**src/rtl/debounce_timer_arbiter.sv**
```systemverilog
// Multi-channel switch debouncer: N raw inputs share one hold timer, which a
// round-robin arbiter grants to one channel whose input disagrees with its output.
module debounce_timer_arbiter #(
  parameter int   N       = 4,
  parameter int   HOLD    = 15,
  parameter int   CNT_W   = 4,
  parameter logic RST_VAL = 1'b0,
  parameter int   ID_W    = 2
) (
  input  logic            clk,
  input  logic            rst,
  input  logic [N-1:0]    in,
  output logic [N-1:0]    out,
  output logic [N-1:0]    chg,
  output logic            busy,
  output logic [ID_W-1:0] owner
);

  typedef enum logic {S_IDLE, S_COUNT} state_t;

  state_t            r_state;
  logic [ID_W-1:0]   r_ptr;
  logic [ID_W-1:0]   r_owner;
  logic [CNT_W-1:0]  r_timer;
  logic [N-1:0]      r_out;
  logic [N-1:0]      r_chg;
  logic              r_busy;

  logic [N-1:0]      w_req;
  logic              w_any;
  logic              w_own_req;
  logic [ID_W-1:0]   w_pick;
  logic [ID_W-1:0]   w_next_ptr;

  // First requesting channel at or above ptr, wrapping modulo N.
  function automatic logic [ID_W-1:0] rr_pick(input logic [N-1:0] req,
                                              input logic [ID_W-1:0] ptr);
    logic [ID_W-1:0] sel;
    logic            found;
    int              idx;
    sel   = ptr;
    found = 1'b0;
    for (int k = 0; k < N; k++) begin
      idx = (int'(ptr) + k) % N;
      if (!found && req[idx]) begin
        sel   = ID_W'(idx);
        found = 1'b1;
      end
    end
    return sel;
  endfunction

  function automatic logic [CNT_W-1:0] dec_sat(input logic [CNT_W-1:0] t);
    return (t == '0) ? '0 : t - 1'b1;
  endfunction

  assign w_req      = in ^ r_out;
  assign w_any      = |w_req;
  assign w_own_req  = w_req[r_owner];
  assign w_pick     = rr_pick(w_req, r_ptr);
  assign w_next_ptr = (r_owner == ID_W'(N - 1)) ? '0 : r_owner + 1'b1;

  always_ff @(posedge clk) begin
    if (rst) begin
      r_state <= S_IDLE;
      r_ptr   <= '0;
      r_owner <= '0;
      r_timer <= '0;
      r_out   <= {N{RST_VAL}};
      r_chg   <= '0;
      r_busy  <= 1'b0;
    end else begin
      r_chg <= '0;
      case (r_state)
        S_IDLE: begin
          if (w_any) begin
            r_owner <= w_pick;
            r_timer <= CNT_W'(HOLD);
            r_state <= S_COUNT;
            r_busy  <= 1'b1;
          end
        end
        S_COUNT: begin
          // Owner bounced back before the hold time expired: drop it, no commit.
          if (!w_own_req) begin
            r_state <= S_IDLE;
            r_busy  <= 1'b0;
            r_ptr   <= w_next_ptr;
          end else if (r_timer != '0) begin
            r_timer <= dec_sat(r_timer);
          end else begin
            r_out[r_owner] <= in[r_owner];
            r_chg[r_owner] <= 1'b1;
            r_state        <= S_IDLE;
            r_busy         <= 1'b0;
            r_ptr          <= w_next_ptr;
          end
        end
        default: begin
          r_state <= S_IDLE;
          r_busy  <= 1'b0;
        end
      endcase
    end
  end

  assign out   = r_out;
  assign chg   = r_chg;
  assign busy  = r_busy;
  assign owner = r_owner;

endmodule

```
**config.mk**
```make
export PLATFORM = asap7
export DESIGN_NAME = debounce_timer_arbiter
export DESIGN_NICKNAME = d
export VERILOG_FILES = /design/src/rtl/debounce_timer_arbiter.sv
export SDC_FILE = /design/constraint.sdc
export NUM_CORES = 1
export LEC_CHECK = 0
export ABC_AREA = 0
export BUFFER_PORTS_ARGS = -buffer_cell BUFx3_ASAP7_75t_R
export CAP_MARGIN = 20
export CORE_AREA = 1 1 6.8 7
export CORNER = TC
export CTS_CLUSTER_DIAMETER = 5
export CTS_CLUSTER_SIZE = 14
export DETAILED_ROUTE_END_ITERATION = 10
export DIE_AREA = 0 0 7.8 8
export PLACE_DENSITY = 0.8
export SETUP_SLACK_MARGIN = 30.0
export SYNTH_ARGS = -nofsm -noshare
export SYNTH_HDL_FRONTEND = slang
export SYNTH_SLANG_ARGS = --single-unit
```
**constraint.sdc**
```tcl
# times in ps, capacitances in fF
create_clock -name clk -period 810 [get_ports clk]
set_input_delay 121.5 -clock clk [delete_from_list [all_inputs] [get_ports clk]]
set_output_delay 121.5 -clock clk [all_outputs]
set_load 2 [all_outputs]
```
==> results.json, run 1 <==
{
  "yosysWarnings": 1,
  "ctsHoldBuffers": 0,
  "max_stage_delay_ps": 102,
  "synthCells": 140,
  "maxCapViolCount": 0,
  "cts.clk_slew.worst_paths_ps": 33,
  "maxSlewHeadroom_pct": 65.72,
  "cp_cell_sequence": "INVx2 -> BUFx3",
  "wl_per_cell_um": 1.687,
  "max_freq_mhz": 2881,
  "fin_nets": 160,
  "core_um2": 32.46,
  "hold_violations": 0,
  "worstSkewPairLatency_ps": 46,
  "final_area_um2": 20.05,
  "multi_input_comb_area_um2": 11.11,
  "placed_cells": 191,
  "cp-start-kind": "flip-flop",
  "ioPinCount": 17,
  "cp_slowest_cell": "DFFHQNx1",
  "drtIter0Drc": 36,
  "dieArea_um2": 62.40,
  "drc_errors": 0,
  "path_buf_inv": 2,
  "final-seq-area_um2": 5.249,
  "tightest_slew_ps": 109.7,
  "io_buffers": 16,
  "grt_pass1_vias": 1236,
  "grt_pass1_wl_um": 553,
  "cellLeakagePower_nw": 16.57,
  "cts_buffer_depth": 2,
  "overflow": 0,
  "critPathArrivalTime_ps": 226,
  "rows": 21,
  "critical_path_required_ps": 689,
  "crit_family": "flip-flops",
  "cts_setup_buffers": 0,
  "hpwl_um": 247.6,
  "drt_wl_total_um": 329,
  "critPathMaxFanout": 13,
  "place_congestion": 0.4751,
  "min_path_type": "flip-flop to flip-flop",
  "setup_violations": 0,
  "die_height_um": 8,
  "irDropWorstVdd_uv": 2207,
  "fin_skew_ps": 4.183,
  "fin_setup_tns_ps": 0,
  "insertedDiodeCount": 0,
  "outcome": "finished clean",
  "period_minus_slack_ps": 347.1,
  "tritoncts": "built",
  "ys_async_sr_fraction_pct": 0,
  "synthFlopType": "DFFHQNx1",
  "rsz0062_at_grt": "false",
  "root_buffer": "BUFx2",
  "grt_max_degree": 14,
  "synth_nets": 146,
  "syn2layout_area_growth_pct": 13.35,
  "fin_crit_sh_pct": 42.85,
  "ys_seq_area_share_pct": 29.68,
  "dr.pass1.iters": 2,
  "htree_levels": 1,
  "power_density_mw_per_mm2": 4455,
  "place_area_um2": 19.71,
  "vias": 1351,
  "path_class": "flip-flop to output port",
  "final_antenna_net_count": 0,
  "post_drt_via_cell_ratio": 6.928,
  "nFillCells": 171,
  "ys_ff_latch": 18,
  "cts_buffers": 3,
  "cts.sinks": 18,
  "die_x_um": 7.800,
  "ys_types": 31,
  "start_util_pct": 54.49,
  "gr-usage-all-layers_pct": 6.764,
  "report.final.slew_viol_count": 0,
  "avgSynthCellArea_um2": 0.1263,
  "cts_resized": 0,
  "cp-end-kind": "output port",
  "final_layout_size_suffix_gt1_share_pct": 39.22,
  "synthesis.area_um2": 17.69,
  "final_cell_count_no_fill": 195
}
[Yosys cell counts (all sizes together) (2+ instances only)]
cell type | instances | share of area (%)
DFFHQN | 18 | 30
INV | 16 | 4.1
AND3 | 9 | 4.5
OR4 | 9 | 5.4
AND4 | 8 | 5.1
AO21 | 8 | 4.0
NOR2 | 8 | 4.0
BUF | 7 | 3.4
NAND2 | 7 | 3.5
OA211 | 6 | 4.0
AND2 | 5 | 2.5
XNOR2 | 5 | 4.5
AOI211 | 4 | 4.0
OR2 | 4 | 2.1
OR5 | 4 | 2.6
XOR2 | 4 | 3.6
AND5 | 3 | 2.0
NOR3 | 3 | 2.7
OA21 | 3 | 1.7
OR3 | 3 | 1.5
AO32 | 2 | 1.3
AOI21 | 2 | 1.3
[worst paths after layout]
| check | end | cells past startpoint | slack (ps) | from |
|---|---|---|---|---|
| setup / recovery | owner[0] | 2 | 463 | owner[0] |
| hold / removal | r_timer[3] | 1 | 64 | r_timer[3] |
| setup reg to reg | chg[2] | 5 | 495 | owner[0] |
| hold reg to reg | r_timer[3] | 1 | 64 | r_timer[3] |
[through the flow]
| stage | util [%] | hold slack, ps | setup slack, ps | power, W |
|---|---|---|---|---|
| CTS | 61.77 | 64.80 | 464.4 | 0.00008927 |
| global placement | 60.74 | 65.07 | 462.7 | 0.00007541 |
| detailed placement | 60.74 | 64.58 | 460.6 | 0.00007564 |
| finish | 61.77 | 63.76 | 462.9 | 0.00008930 |
| floorplan | - | 61.69 | 495.2 | 0.00007226 |
| global route | 61.77 | 67.80 | 455.3 | 0.00009229 |
[flip-flops by register name (all words and copies together), names as in the netlist]
name and flops:
busy 1, owner 2, r_state 1, out 4, r_ptr 2, chg 4, r_timer 4
[logic make-up (layout without fill, tap and decap cells)]
logic type	count (synthesis)	after routing	share of synthesized area [%]
AOI/OAI and AO/OA	27	27	18.88
xor gates and xnor gates	9	9	8.162
buffers and inverters	23	36	7.502
DFF	18	18	29.68
and+or+nand+nor	63	63	35.78
[placed cells by master, fill, tap and decap left out]
cell / instances
AO211x2: 1
XNOR2x2: 5
AND4x1: 2
AND4x2: 6
OA211x2: 6
INVx2: 2
AO21x1: 7
AND5x1: 3
NOR3x1: 3
XOR2x2: 4
AO21x2: 1
AND3x1: 9
DFFHQNx1: 18
NOR2x1: 8
OR3x1: 3
OR5x1: 4
OR4x1: 7
AND2x2: 5
OA21x2: 3
BUFx2: 3
AOI21x1: 2
INVx1: 14
AOI211x1: 4
OA31x2: 1
NAND2x1: 7
OR2x2: 3
AO32x1: 2
BUFx3: 16
BUFx4f: 1
OR4x2: 2
OR2x4: 1
[worst register-to-register path, delay by kind of cell, from the launching register on]
| family | cells | stage delay (ps) |
|---|---|---|
| buf+inv | 1 | 45 |
| simple gates | 4 | 153 |
| flops | 1 | 102 |
[metal layers]
metal	wire length [µm]	global-route usage (%)	share of wire (%)	up-vias
M3	164	13.60	50	70
M4	26	2.236	7.9	12
M2	129	15.40	39	734
M5	8	1.788	2.4	0
M1	-	-	-	535
M6	0	0	0	0
M7	0	0	0	-
[where the power goes]
part           switching [W]  leakage, nW  internal [W]
clock network     0.00000829        0.341    0.00000608
registers         0.00000694         4.03     0.0000321
logic              0.0000192         12.2     0.0000167
[final cells by class]
cell class	instances	share of cell area (%)
multi-input combinational	99	55.42
sequential	18	26.18
clock buffer	4	1.673
tap	42	6.109
inverter	16	3.636
timing repair buffer	16	6.982
Power figures use the tool's default switching activity.
==> inputs of run 2 (changes only) <==
==> constraint.sdc (replaced) <==
# times in ps, capacitances in fF
create_clock -name clk -period 330 [get_ports clk]
set_input_delay 49.5 -clock clk [delete_from_list [all_inputs] [get_ports clk]]
set_output_delay 49.5 -clock clk [all_outputs]
set_load 2 [all_outputs]
==> run 2 against run 1 <==
Sequential power rose by 140%. Total power rose by 150%. Critical endpoint is now busy. Utilization rose by 0.81 points. Sequential cell count did not move. Non-clock buffer count rose by 3. Clock skew barely moved. Setup slack got worse by 420 ps. Clock-buffer cell count did not move. Hold slack got worse by 42 ps.
==> results.json, run 2 (synthesis results as in run 1) <==
{
  "outcome": "finished clean",
  "maxCapViolCount": 0,
  "root_buffer": "BUFx2",
  "drt_wl_total_um": 341,
  "wl_per_cell_um": 1.722,
  "cts_setup_buffers": 0,
  "die_height_um": 8,
  "r2r-start": "out[3]",
  "grt_pass1_wl_um": 564,
  "grt-busiest-layer": "M2",
  "min_path_type": "input pin to flip-flop",
  "place_congestion": 0.5441,
  "critPathMaxFanout": 9,
  "report.final.slew_viol_count": 0,
  "hold_violations": 0,
  "cts_buffer_depth": 2,
  "layout_commonest_cell": "BUFx3",
  "setup_violations": 0,
  "fin_util_pct": 62.58,
  "grt_pass1_vias": 1190,
  "drc_errors": 0,
  "grt_max_degree": 12,
  "cts.clk_slew.worst_paths_ps": 32,
  "insertedDiodeCount": 0,
  "fin_crit_sh_pct": 87.78,
  "fin_skew_ps": 4.228,
  "ctsHoldBuffers": 0,
  "cp_slowest_cell": "DFFHQNx1",
  "hpwl_um": 266.6,
  "dieArea_um2": 62.40,
  "cp_cell_sequence": "XOR2x2 -> NOR2x1 -> OR4x1 -> AO21x2 -> OA211x2",
  "critical_path_required_ps": 374,
  "overflow": 0,
  "power_density_mw_per_mm2": 10940,
  "htree_levels": 1,
  "syn2layout_area_growth_pct": 14.84,
  "use_m4_pct": 2.507,
  "maxSlewHeadroom_pct": 75.39,
  "final-seq-area_um2": 5.249,
  "critPathArrivalTime_ps": 334,
  "worstSkewPairLatency_ps": 46,
  "rsz0062_at_grt": "false",
  "core_um2": 32.46,
  "drtIter0Drc": 20,
  "multi_input_comb_area_um2": 11.11,
  "cellLeakagePower_nw": 17.03,
  "min_from": "rst",
  "nFillCells": 169,
  "cp-start-kind": "flip-flop",
  "cp-end-kind": "flip-flop",
  "startpoint": "out[3]",
  "cts_buffers": 3,
  "post_drt_via_cell_ratio": 6.879,
  "tightest_slew_ps": 78.76,
  "gr-usage-all-layers_pct": 6.936,
  "rows": 21,
  "final_layout_size_suffix_gt1_share_pct": 40.38,
  "fin_nets": 163,
  "die_x_um": 7.800,
  "fin_setup_tns_ps": 0,
  "io_buffers": 16,
  "path_class": "flip-flop to flip-flop",
  "use_m3_pct": 13.35,
  "irDropWorstVdd_uv": 5798,
  "cts_resized": 0,
  "start_util_pct": 54.49,
  "cts.sinks": 18,
  "period_minus_slack_ps": 289.7,
  "layout_common_cells": "BUFx3 (19), DFFHQNx1 (18), INVx1 (14), AND3x1 (9), NOR2x1 (8)",
  "ioPinCount": 17,
  "vias": 1362,
  "max_stage_delay_ps": 71,
  "final_antenna_net_count": 0,
  "dr.pass1.iters": 3,
  "use_m2_pct": 16.43,
  "tritoncts": "built",
  "max_freq_mhz": 3452
}
run 2: cell type report:
| type | count | share of cell area [%] |
|---|---|---|
| Timing Repair Buffer | 19 | 8.184 |
| Clock buffer | 4 | 1.651 |
| Multi-Input combinational cell | 99 | 54.70 |
| Inverter | 16 | 3.589 |
| Sequential cell | 18 | 25.84 |
| Tap cell | 42 | 6.030 |
run 2: worst paths after layout:
check,slack [ps],endpoint,cells past startpoint
max,40,busy,5
min,22,owner[1],2
max reg2reg,40,busy,5
min reg2reg,65,r_timer[3],1
run 2: worst max-delay path: cells and delay by family, from the launching register on:
family / cells / cell delay [ps]
AOI/OAI and AO/OA: 2 / 82
xor gates and xnor gates: 1 / 53
DFF: 1 / 71
and+or+nand+nor: 2 / 81
run 2: per-stage QoR:
stage | instances | hold slack, ps | power (W) | area [µm²] | setup WS, ps
final | 198 | 21.55 | 0.0002222 | 20.31 | 40.31
after global placement | 194 | 64.59 | 0.0001881 | 19.97 | 45.47
after detailed placement | 194 | 67.01 | 0.0001891 | 19.97 | 44.21
after CTS | 198 | 21.30 | 0.0002219 | 20.31 | 42.58
after floorplan | 140 | 61.69 | 0.0001773 | 17.69 | 64.77
after global routing | 198 | 21.44 | 0.0002289 | 20.31 | 33.05
run 2: power by group:
| part | internal [W] | switching, W | total, W |
|---|---|---|---|
| Clock | 0.0000149 | 0.0000200 | 0.0000349 |
| Combinational | 0.0000433 | 0.0000505 | 0.0000939 |
| Sequential | 0.0000788 | 0.0000147 | 0.0000934 |
| Total | 0.000137 | 0.0000852 | 0.000222 |
run 2: metal layers:
metal | share of wire [%] | wire, µm
M6 | 0 | 0
M2 | 37 | 126
M7 | 0 | 0
M3 | 50 | 170
M5 | 2.6 | 9
M4 | 10 | 34
